<file path="src/rtl/range_session_arbiter.sv">
// range_session_arbiter
//   Shares one range-finder datapath among NUM_REQ sample-stream clients.
//   Round-robin grant, one session at a time. Sequences rf_go/rf_finish for
//   the granted client, repeats the held sample across stream stalls, aborts
//   a session after TIMEOUT idle stream cycles, and returns the captured
//   range on a valid/ack result port.
// Ports
//   clock, reset          clock (posedge), asynchronous active-high reset
//   req                   per-client session request (level)
//   sample_valid/last     per-client sample handshake, last = final sample
//   sample_data           client i sample at [i*WIDTH +: WIDTH]
//   grant                 one-hot datapath owner, 0 when idle
//   sample_ready          accept strobe toward the granted client
//   rf_data_in/go/finish  range finder drive
//   rf_range, rf_error    range finder result and error flag
//   result/_id/_err       captured range, owning client, error flag
//   result_valid/ack      result held until acknowledged
//   busy                  session in progress
module range_session_arbiter #(
   parameter int  WIDTH   = 16,
   parameter int  NUM_REQ = 4,
   parameter int  TIMEOUT = 64,
   localparam int IDW     = $clog2(NUM_REQ)
) (
   input  logic                     clock,
   input  logic                     reset,
   input  logic [NUM_REQ-1:0]       req,
   input  logic [NUM_REQ-1:0]       sample_valid,
   input  logic [NUM_REQ-1:0]       sample_last,
   input  logic [NUM_REQ*WIDTH-1:0] sample_data,
   output logic [NUM_REQ-1:0]       grant,
   output logic [NUM_REQ-1:0]       sample_ready,
   output logic [WIDTH-1:0]         rf_data_in,
   output logic                     rf_go,
   output logic                     rf_finish,
   input  logic [WIDTH-1:0]         rf_range,
   input  logic                     rf_error,
   output logic [WIDTH-1:0]         result,
   output logic [IDW-1:0]           result_id,
   output logic                     result_err,
   output logic                     result_valid,
   input  logic                     result_ack,
   output logic                     busy
);

   localparam int TW = $clog2(TIMEOUT);

   typedef enum logic [2:0] {
      S_IDLE, S_FIRST, S_ONE, S_STREAM, S_CAPTURE, S_RESULT
   } state_t;

   state_t             state_q;
   logic [NUM_REQ-1:0] grant_q;
   logic [IDW-1:0]     ptr_q;
   logic [IDW-1:0]     gidx_q;
   logic [WIDTH-1:0]   hold_q;
   logic [TW-1:0]      timer_q;
   logic               err_q;
   logic [WIDTH-1:0]   result_q;
   logic [IDW-1:0]     result_id_q;
   logic               result_err_q;

   logic               pick_found;
   logic [IDW-1:0]     pick_idx;
   logic [IDW-1:0]     cand;
   logic               valid_g;
   logic               last_g;
   logic [WIDTH-1:0]   data_g;
   logic               tmo;

   // Granted client's lane; other clients' inputs never reach the datapath.
   assign valid_g = sample_valid[gidx_q];
   assign last_g  = sample_last[gidx_q];
   assign data_g  = sample_data[32'(gidx_q)*WIDTH +: WIDTH];
   assign tmo     = (timer_q == TW'(TIMEOUT - 1));

   // First requester at or after the pointer, wrapping.
   always_comb begin
      pick_found = 1'b0;
      pick_idx   = '0;
      cand       = '0;
      for (int unsigned k = 0; k < NUM_REQ; k++) begin
         cand = IDW'((32'(ptr_q) + k) % 32'(NUM_REQ));
         if (!pick_found && req[cand]) begin
            pick_found = 1'b1;
            pick_idx   = cand;
         end
      end
   end

   always_comb begin
      sample_ready = '0;
      rf_go        = 1'b0;
      rf_finish    = 1'b0;
      rf_data_in   = '0;
      case (state_q)
         S_FIRST: begin
            sample_ready = grant_q;
            if (valid_g) begin
               rf_go      = 1'b1;
               rf_data_in = data_g;
            end
         end
         // go and finish cannot coincide, so a 1-sample session finishes
         // one cycle later on the held sample.
         S_ONE: begin
            rf_finish  = 1'b1;
            rf_data_in = hold_q;
         end
         // A stall repeats the held sample, which leaves min/max unchanged.
         S_STREAM: begin
            sample_ready = grant_q;
            rf_data_in   = valid_g ? data_g : hold_q;
            rf_finish    = valid_g ? last_g : tmo;
         end
         default: ;
      endcase
   end

   always_ff @(posedge clock or posedge reset) begin
      if (reset) begin
         state_q      <= S_IDLE;
         grant_q      <= '0;
         ptr_q        <= '0;
         gidx_q       <= '0;
         hold_q       <= '0;
         timer_q      <= '0;
         err_q        <= 1'b0;
         result_q     <= '0;
         result_id_q  <= '0;
         result_err_q <= 1'b0;
      end else begin
         case (state_q)
            S_IDLE: begin
               if (pick_found) begin
                  grant_q <= NUM_REQ'(1) << pick_idx;
                  gidx_q  <= pick_idx;
                  state_q <= S_FIRST;
               end
            end
            S_FIRST: begin
               if (valid_g) begin
                  hold_q  <= data_g;
                  timer_q <= '0;
                  state_q <= last_g ? S_ONE : S_STREAM;
               end
            end
            S_ONE: state_q <= S_CAPTURE;
            S_STREAM: begin
               if (valid_g) begin
                  hold_q  <= data_g;
                  timer_q <= '0;
                  if (last_g) state_q <= S_CAPTURE;
               end else if (tmo) begin
                  err_q   <= 1'b1;
                  timer_q <= '0;
                  state_q <= S_CAPTURE;
               end else begin
                  timer_q <= timer_q + TW'(1);
               end
            end
            S_CAPTURE: begin
               result_q     <= rf_range;
               result_id_q  <= gidx_q;
               result_err_q <= err_q | rf_error;
               state_q      <= S_RESULT;
            end
            S_RESULT: begin
               if (result_ack) begin
                  grant_q <= '0;
                  ptr_q   <= (gidx_q == IDW'(NUM_REQ - 1)) ? '0 : gidx_q + IDW'(1);
                  err_q   <= 1'b0;
                  state_q <= S_IDLE;
               end
            end
            default: state_q <= S_IDLE;
         endcase
      end
   end

   assign grant        = grant_q;
   assign result       = result_q;
   assign result_id    = result_id_q;
   assign result_err   = result_err_q;
   assign result_valid = (state_q == S_RESULT);
   assign busy         = (state_q != S_IDLE);

endmodule

</file>
<file path="config.mk">
export PLATFORM = asap7
export DESIGN_NAME = range_session_arbiter
export DESIGN_NICKNAME = d
export VERILOG_FILES = /design/src/rtl/range_session_arbiter.sv
export SDC_FILE = /design/constraint.sdc
export NUM_CORES = 1
export LEC_CHECK = 0
export ABC_AREA = 1
export BUFFER_PORTS_ARGS = -buffer_cell BUFx2_ASAP7_75t_R
export CORE_MARGIN = 1
export CORE_UTILIZATION = 54
export CORNER = TC
export CTS_CLUSTER_SIZE = 8
export DETAILED_ROUTE_END_ITERATION = 6
export PLACE_DENSITY = 0.91
export SLEW_MARGIN = 20
export SYNTH_ARGS = -nofsm -noshare
export SYNTH_HDL_FRONTEND = slang
export SYNTH_SLANG_ARGS = --single-unit
</file>
<file path="constraint.sdc">
# times in ps, capacitances in fF
create_clock -name clock -period 370 [get_ports clock]
set_input_delay 18.5 -clock clock [delete_from_list [all_inputs] [get_ports clock]]
set_output_delay 18.5 -clock clock [all_outputs]
set_load 0.5 [all_outputs]
</file>
# Word level (Yosys, flattened, before mapping)
# Index checks and enable logic that the tools add are counted.
# classes
mux,48
eq_ne,14
n_addsub,5
n_bitwise,1
shifts,2
magnitude_cmp,5
n_reduce_logical,18
# ops
operator,count
$shiftx 64x7->16,1
$pmux 16 s3,1
$mux 16,2
$mux 3,6
$mux 6,3
$pmux 3 s6,1
$mux 1,17
$lt 2x3->1 const B,5
$bmux 1 s2,6
$mux 4,3
$pmux 6 s2,1
$mux 2,5
$ne 2x2->1 const B,4
$pmux 4 s2,1
$add 6x1->6 const B,1
$eq 3x2->1 const B,2
$eq 3x3->1 const B,2
$eq 6x6->1 const B,1
$ne 3x3->1 const B,2
$reduce_and 2->1,3
$reduce_bool 2->1,3
$reduce_and 5->1,1
$add 2x1->2 const B,2
$add 2x2->2 const B,2
other kinds (13),18
# totals
out_inout_bits,47
word_cells,103
regBits,53
input_bits,96

# Logic depth before layout (Yosys ltp)
# Gate-level depths: netlist of the first run.
# depth
depth_word,15
ltp_mapped,11
ltp_nobuf,10

# Least setup slack after synthesis of the first run
# OpenSTA, ideal clock, no wires.
# synth_timing
path_type,flip-flop to flip-flop
startpoint,register gidx_q[0]
endpoint,register hold_q[15]
path_slack_ps,83.1
t_arrival_ps,258.3
synth_period_minus_slack_ps,286.9
stages_incl_launch_ff,10
setup_time_ps,28.6
required_time_ps,341.4
n_path_buf,1
cell_sequence,DFFASRHQNx1 > INVx2 > NAND2x1 > AOI21x1 > INVx2 > NAND2x2 > BUFx3 > OA21x2 > OAI21x1 > OAI21x1
# synth_between
elab_chain_len,3
word_cells_on_any_way,4
classes_between,1 x shift; 3 x mux
# synth_lines
item,line,source
"start, declared",55,logic [IDW-1:0] gidx_q;
"start signal, assigned",137,gidx_q <= pick_idx;
"parallel branches: the longest is 2 deep, another holds $shiftx 64x7->16",n/a,
$mux 16 *,"142, 150",
"end signal, assigned",143,hold_q <= data_g;
"end signal, assigned",151,hold_q <= data_g;
"end, declared",56,logic [WIDTH-1:0] hold_q;
# Mark *: on every way between the ends. The select of a mux whose other input is x is not followed.
# A chain may end at the register's enable or synchronous reset.

# Final worst setup path of the first run
# layout_timing
startpoint,register gidx_q[0]
endpoint,output rf_data_in[14]
# layout_between
elab_chain_len,4
word_cells_on_any_way,6
classes_between,1 x shift; 5 x mux
# layout_lines
item,line,source
"parallel branches: the longest is 3 deep, another holds $shiftx 64x7->16",n/a,
$pmux 16 s3 *,96,case (state_q)
"end, declared",33,"output logic [WIDTH-1:0] rf_data_in,"
# Marks and branches as above.

==> reports/qor.yml, run 1 <==
detailedPlacementHpwl_um: 1120
clockBufferDepth: 2
ctsRootBufferMaster: "BUFx4"
endpoint_kind: "primary output"
fin_ws_ps: 4.96
clkSinkCount: 53
setup_viol: 0
fillers: 530
drive_gt1_share_pct: 45.8
tightest_slew_ps: 123
io_buffers: 142
fp-row-count: 40
cts_buffers: 5
yosysTopAreaCell: "DFFASRHQNx1"
grt_overflow_total: 0
drt_wl_total_um: 1510
wl_per_cell_um: 1.77
synth_seq_cells: 53
cts_tree: "done"
initial_core_util_pct: 55.2
boundaryPins: 143
layout.nets: 866
antenna_left: 0
critical_path_required_ps: 352
clock_latency_ps: 62
worstPathArrival_ps: 347
synth_top_area_share_pct: 30.9
place_ws_ps: 51.7
area_delta_synth_final_pct: 32.2
insertedDiodeCount: 0
yosysWarnings: 1
dr.pass1.iters: 4
die_y_um: 13.0
cap_violations: 0
grt_pass1_wl_um: 2370
rrSetupSlack_ps: 45
core_sq_um: 118
power_leakage_nw: 65.2
seqCellArea_sq_um: 20.1
hold_class: "primary input to async pin"
critPathLaunchType: "flip-flop"
max_freq_mhz: 2740
slew_headroom_pct: 61.6
synth_area_sq_um: 65.0
htree_num_levels: 2
synth_area_leaders: "DFFASRHQNx1 (31%), OAI21x1 (9.9%), OA21x2 (8.8%), NOR2x1 (8.2%), NAND2x1 (6.3%)"
critical_path_class: "flip-flop to primary output"
status: "complete, no violations"
grt_max_degree: 54
grt_pass1_vias: 5245
netlist_instances: 527
p_per_area_nw_per_um2: 18300
synthFlopType: "DFFASRHQNx1"
postSynthAreaPerCell_sq_um: 0.123
hold_violations: 0
multi_input_area_sq_um: 39.5
hold_slack_ps: 2.01
synth_async_sr_flop_share_pct: 100
critPathMaxFanout: 7
dieArea_sq_um: 168
viasPerCell: 6.42
yosysUniqueCellTypes: 31
drtIter0Drc: 67
period_share_pct: 98.7
ir_drop_mv: 9.11
place_congestion: 0.575
finalClockSkew_ps: 6.21
drc: 0
yosysSeqAreaShare_pct: 30.9
grt_usage_pct: 10.6
final-max-slew-violation-count: 0
clkSlewWorstSetupHoldPaths_ps: 33
dr_total_vias: 5460
finalCriticalPeriod_ps: 365
die_w_um: 13.0
critical path, cell delays in order, from the launching register on:
cell and delay [ps]:
DFFASRHQNx1 72, BUFx3 30, INVx3 12, NAND2x2 9
AOI21x1 17, INVx2 17, NAND2x2 20, BUFx6f 23
BUFx12f 20, NOR2x2 13, OAI21x1 17, NAND2x1 11
BUFx3 18
per-layer routing:
layer	vias up	track usage [%]	part of all wire (%)	routed length, um
M7	-	0	0	0
M6	0	0	0	0
M5	0	2.89	3.7	55
M4	67	4.91	14	214
M3	399	22.4	50	746
M2	2841	21.6	32	488
M1	2153	-	-	-
repair_timing:
action,CTS,global route
gates cloned,0,4
pin swaps,0,14
setup buffers,3,15
hold endpoints to repair,19,15
endpoints found under the setup margin,17,17
hold buffers,34,2
gates resized for setup,6,26
report_power, final:
group / total (mW) / internal [mW] / switching, mW
combinational: 1.16 / 0.523 / 0.633
clock: 0.0958 / 0.0371 / 0.0587
sequential: 0.321 / 0.257 / 0.0637
flip-flops by register name, summed over array words and instances (netlist names):
name        count
state_q         3
hold_q         16
result_id       2
result_err      1
grant           4
timer_q         6
ptr_q           2
err_q           1
result         16
gidx_q          2
cells in the mapped netlist, types with 2 or more instances:
cell type and instances:
OA21x2 56, OA22x2 9, NOR2x1 61, AO32x1 3, AO21x1 33, DFFASRHQNx1 53, AOI22x1 17, INVx1 68
BUFx2 23, NOR2x2 5, BUFx3 5, AND2x2 16, AOI21x1 18, OAI21x1 55, NAND3x1 7, NAND2x1 47
BUFx12f 2, OR2x2 11, INVx2 5, NAND2x2 9, AND3x1 10, XOR2x2 5
stage by stage:
stage / cell area, sq um / TNS [ps] / utilization [%] / instances / power [mW]
after floorplan: 67.3 / 0 / - / 579 / 1.20
after global placement: 78.5 / 0 / 66.6 / 783 / 1.34
after detailed placement: 78.5 / 0 / 66.6 / 783 / 1.36
after CTS: 82.6 / -0.343 / 70.1 / 828 / 1.48
after global routing: 86.0 / -46.8 / 73.0 / 851 / 1.64
final: 86.0 / 0 / 73.0 / 851 / 1.57
logic make-up after synthesis:
| logic type | count (synthesis) | share of synthesized area, % |
|---|---|---|
| AO/OA/AOI/OAI | 193 | 33.1 |
| XOR/XNOR | 6 | 1.50 |
| buffers and inverters | 105 | 9.40 |
| flip-flops | 53 | 30.9 |
| other | 1 | 0.0673 |
| AND/OR/NAND/NOR | 169 | 25.0 |
layout by cell type (no fill, tap or decap), types with 2 or more instances in the layout:
cell type / netlist / layout
BUFx2: 23 / 177
INVx1: 68 / 65
OA21x2: 56 / 56
NOR2x1: 61 / 55
OAI21x1: 55 / 55
DFFASRHQNx1: 53 / 53
TIEHIx1: 1 / 53
NAND2x1: 47 / 45
AO21x1: 33 / 33
BUFx3: 5 / 24
AOI21x1: 18 / 18
AOI22x1: 17 / 17
AND2x2: 16 / 15
NAND2x2: 9 / 12
NOR2x2: 5 / 11
OR2x2: 11 / 11
AND3x1: 10 / 9
OA22x2: 9 / 9
INVx2: 5 / 7
NAND3x1: 7 / 7
BUFx6f: 0 / 6
XOR2x2: 5 / 5
BUFx4: 0 / 5
AO32x1: 3 / 3
AND2x4: 1 / 2
INVx4: 1 / 2
BUFx4f: 0 / 2
BUFx12f: 2 / 2
final cells by class:
class / count / area share, %
clock buffer: 6 / 0.797
tie: 53 / 2.70
sequential: 53 / 23.4
inverter: 75 / 4.10
clock inverter: 2 / 0.475
multi-input combinational: 369 / 45.9
tap: 80 / 2.71
timing repair buffer: 213 / 20.0
final timing paths:
kind                              from              to  cells past startpoint
setup / recovery             gidx_q[0]  rf_data_in[14]                     12
hold / removal                   reset       result[4]                      4
setup reg to reg              ptr_q[0]        grant[1]                     11
hold reg to reg             hold_q[13]      hold_q[13]                      1
max in group asynchronous        reset        ptr_q[1]                      5
min in group clock         rf_range[6]       result[6]                      4
No activity file was read; power rests on OpenSTA's default activity.
==> run 2: changes to the inputs <==
--- a/config.mk
+++ b/config.mk
@@ -7,7 +7,7 @@
 export LEC_CHECK = 0
 export ABC_AREA = 1
 export BUFFER_PORTS_ARGS = -buffer_cell BUFx2_ASAP7_75t_R
-export CORE_MARGIN = 1
+export CORE_MARGIN = 1.2
 export CORE_UTILIZATION = 54
 export CORNER = TC
 export CTS_CLUSTER_SIZE = 8
==> reports/qor.yml, run 2 (synthesis gave the netlist of run 1 again) <==
status: "complete, no violations"  # unchanged
pwr-share-seq_pct: 20.8  # was 20.4%
ctsRootBufferMaster: "BUFx4"  # unchanged
dr_total_vias: 5476  # was 5460
tns_ps: 0  # unchanged
detailedPlacementHpwl_um: 1150  # was 1120 um
die_y_um: 13.4  # was 13.0 um
cts_buffers: 5  # unchanged
tightest_slew_ps: 123  # about the same
cap_violations: 0  # unchanged
hold_class: "primary input to flip-flop"  # was primary input to async pin
min_from: "rf_range[4]"
final_common_cell: "BUFx2"  # unchanged
endpoint_kind: "primary output"  # unchanged
fillers: 557  # was 530
p_per_area_nw_per_um2: 18000  # was 18300 nW/um^2
place_ws_ps: 44.3  # was 51.7 ps
drive_gt1_share_pct: 44.4  # was 45.8%
htree_num_levels: 2  # unchanged
cts_tree: "done"  # unchanged
area_delta_synth_final_pct: 30.1  # was 32.2%
fin_ws_ps: 10.2  # was 4.96 ps
hold_violations: 0  # unchanged
grt_usage_pct: 9.99  # was 10.6%
io_buffers: 142  # unchanged
crit_slowest_cell: "DFFASRHQNx1"  # unchanged
place_congestion: 0.578  # was 0.575
viasPerCell: 6.48  # was 6.42
p_clk_share_pct: 6.2  # was 6.1%
crit_start: "gidx_q[0]"  # unchanged
critPathMaxFanout: 18  # was 7
drc: 0  # unchanged
dieArea_sq_um: 179  # was 168 sq um
finalCriticalPeriod_ps: 360  # was 365 ps
grt_max_degree: 54  # unchanged
fp-row-count: 40  # unchanged
critical_path_required_ps: 352  # about the same
swShare_pct: 48.8  # was 48.0%
clock_latency_ps: 61  # was 62 ps
grt_pass1_wl_um: 2390  # was 2370 um
cpMostUsedCell: "BUFx6f"
grt_overflow_total: 0  # unchanged
ir_drop_mv: 8.71  # was 9.11 mV
final_cell_mix: "BUFx2 (179), INVx1 (65), NOR2x1 (60)"  # was BUFx2 (177), INVx1 (65), OA21x2 (56)
combPwrFrac_pct: 73.0  # was 73.5%
max_freq_mhz: 2780  # was 2740 MHz
rsz0062_at_grt: "false"
final-max-slew-violation-count: 0  # unchanged
critPathLaunchType: "flip-flop"  # unchanged
core_sq_um: 118  # unchanged
critPathTopFamily: "buffers and inverters"  # unchanged
wl_per_cell_um: 1.76  # was 1.77 um
die_w_um: 13.4  # was 13.0 um
clockBufferDepth: 2  # unchanged
antenna_left: 0  # unchanged
grt_pass1_vias: 5241  # was 5245
worstPathArrival_ps: 341  # was 347 ps
insertedDiodeCount: 0  # unchanged
critical_path_class: "flip-flop to primary output"  # unchanged
period_share_pct: 97.2  # was 98.7%
crit_chain: "BUFx6f, INVx2, NAND2x1, AOI21x1, BUFx6f, NOR2x2, BUFx6f, NAND2x1, OA21x2, OAI21x1, BUFx2"  # was BUFx3, INVx3, NAND2x2, AOI21x1, INVx2, NAND2x2, BUFx6f, BUFx12f, NOR2x2, OAI21x1, NAND2x1, BUFx3
p_int_mw: 0.779  # was 0.817 mW
slew_headroom_pct: 61.4  # was 61.6%
setup_viol: 0  # unchanged
wl_m3_um: 755  # was 746 um
m2Wirelength_um: 485  # was 488 um
layout.nets: 860  # was 866
clkSinkCount: 53  # unchanged
switchingPower_mw: 0.742  # was 0.755 mW
power_leakage_nw: 63.7  # was 65.2 nW
post-route-util_pct: 71.8  # was 73.0%
drtIter0Drc: 100  # was 67
clkSlewWorstSetupHoldPaths_ps: 33  # about the same
reg2reg_from: "ptr_q[0]"  # unchanged
crit_buf_inv: 5  # was 6
finalClockSkew_ps: 4.85  # was 6.21 ps
boundaryPins: 143  # unchanged
initial_core_util_pct: 55.2  # unchanged
drt_wl_total_um: 1490  # was 1510 um
dr.pass1.iters: 4  # unchanged
crit_path_max_incr_delay_ps: 66  # was 72 ps
wl_m4_um: 192  # was 214 um
## run 2: cell count changes in the layout (fill, tap and decap cells not counted), sizes merged
| cell | before | now |
|---|---|---|
| BUF | 219 | 213 |
| CKINVDC | 1 | 0 |
| INV | 76 | 78 |
| NAND2 | 57 | 56 |
## run 2: worst min-delay path: stages
cell and delay, ps:
BUFx2 15, BUFx2 17, BUFx2 17, AO21x1 20
## run 2: layout make-up
| type | count | area (sq um) | share of cell area (%) |
|---|---|---|---|
| repair buffers | 208 | 16.5 | 19.6 |
| clock inverters | 3 | 0.365 | 0.431 |
| flip-flops and latches | 53 | 20.1 | 23.8 |
| well taps | 80 | 2.33 | 2.76 |
| clock buffers | 5 | 0.510 | 0.603 |
| multi-input cells | 368 | 38.9 | 46.0 |
| tie cells | 53 | 2.32 | 2.74 |
| inverters | 75 | 3.51 | 4.16 |
## run 2: power by group through the flow
stage               clock (mW)  sequential (mW)  combinational [mW]
floorplan                    0            0.311               0.894
global placement             0            0.323                1.03
detailed placement           0            0.326                1.05
CTS                     0.0959            0.316                1.07
global route            0.0996            0.321                1.16
finish                  0.0949            0.316                1.11
## run 2: what timing repair did
item | CTS | global route
setup buffers | 3 | 9
gates resized for setup | 4 | 8
hold buffers | 34 | 3
endpoints found under the setup margin | 17 | 17
cloned | 0 | 1
pin swaps | 0 | 2
endpoints found under the hold margin | 19 | 29
## run 2: worst paths after layout
| kind | endpoint | slack (ps) | depth (start not counted) |
|---|---|---|---|
| min in group asynchronous | hold_q[5] | 6 | 5 |
| setup reg to reg | grant[1] | 60 | 11 |
| setup / recovery | rf_data_in[0] | 10 | 11 |
| hold / removal | result[4] | 6 | 4 |
| hold reg to reg | hold_q[13] | 60 | 1 |
| max in group asynchronous | ptr_q[0] | 312 | 6 |
## run 2: layer usage
layer / global-route usage (%) / vias to the layer above / part of all wire (%)
M1: - / 2141 / -
M2: 20.8 / 2878 / 33
M3: 21.2 / 387 / 51
M4: 4.06 / 70 / 13
M5: 2.57 / 0 / 3.6
M6: 0 / 0 / 0
M7: 0 / - / 0
## run 2: through the flow
step           hold slack (ps)  instances  total power [mW]  area (sq um)
2_1_floorplan             26.4        579              1.20          67.3
3_3_place_gp              43.1        785              1.35          78.8
3_5_place_dp              43.2        785              1.37          78.8
4_1_cts                   3.03        830              1.49          82.6
5_1_grt                   3.35        845              1.58          84.6
6_report                  5.90        845              1.52          84.6
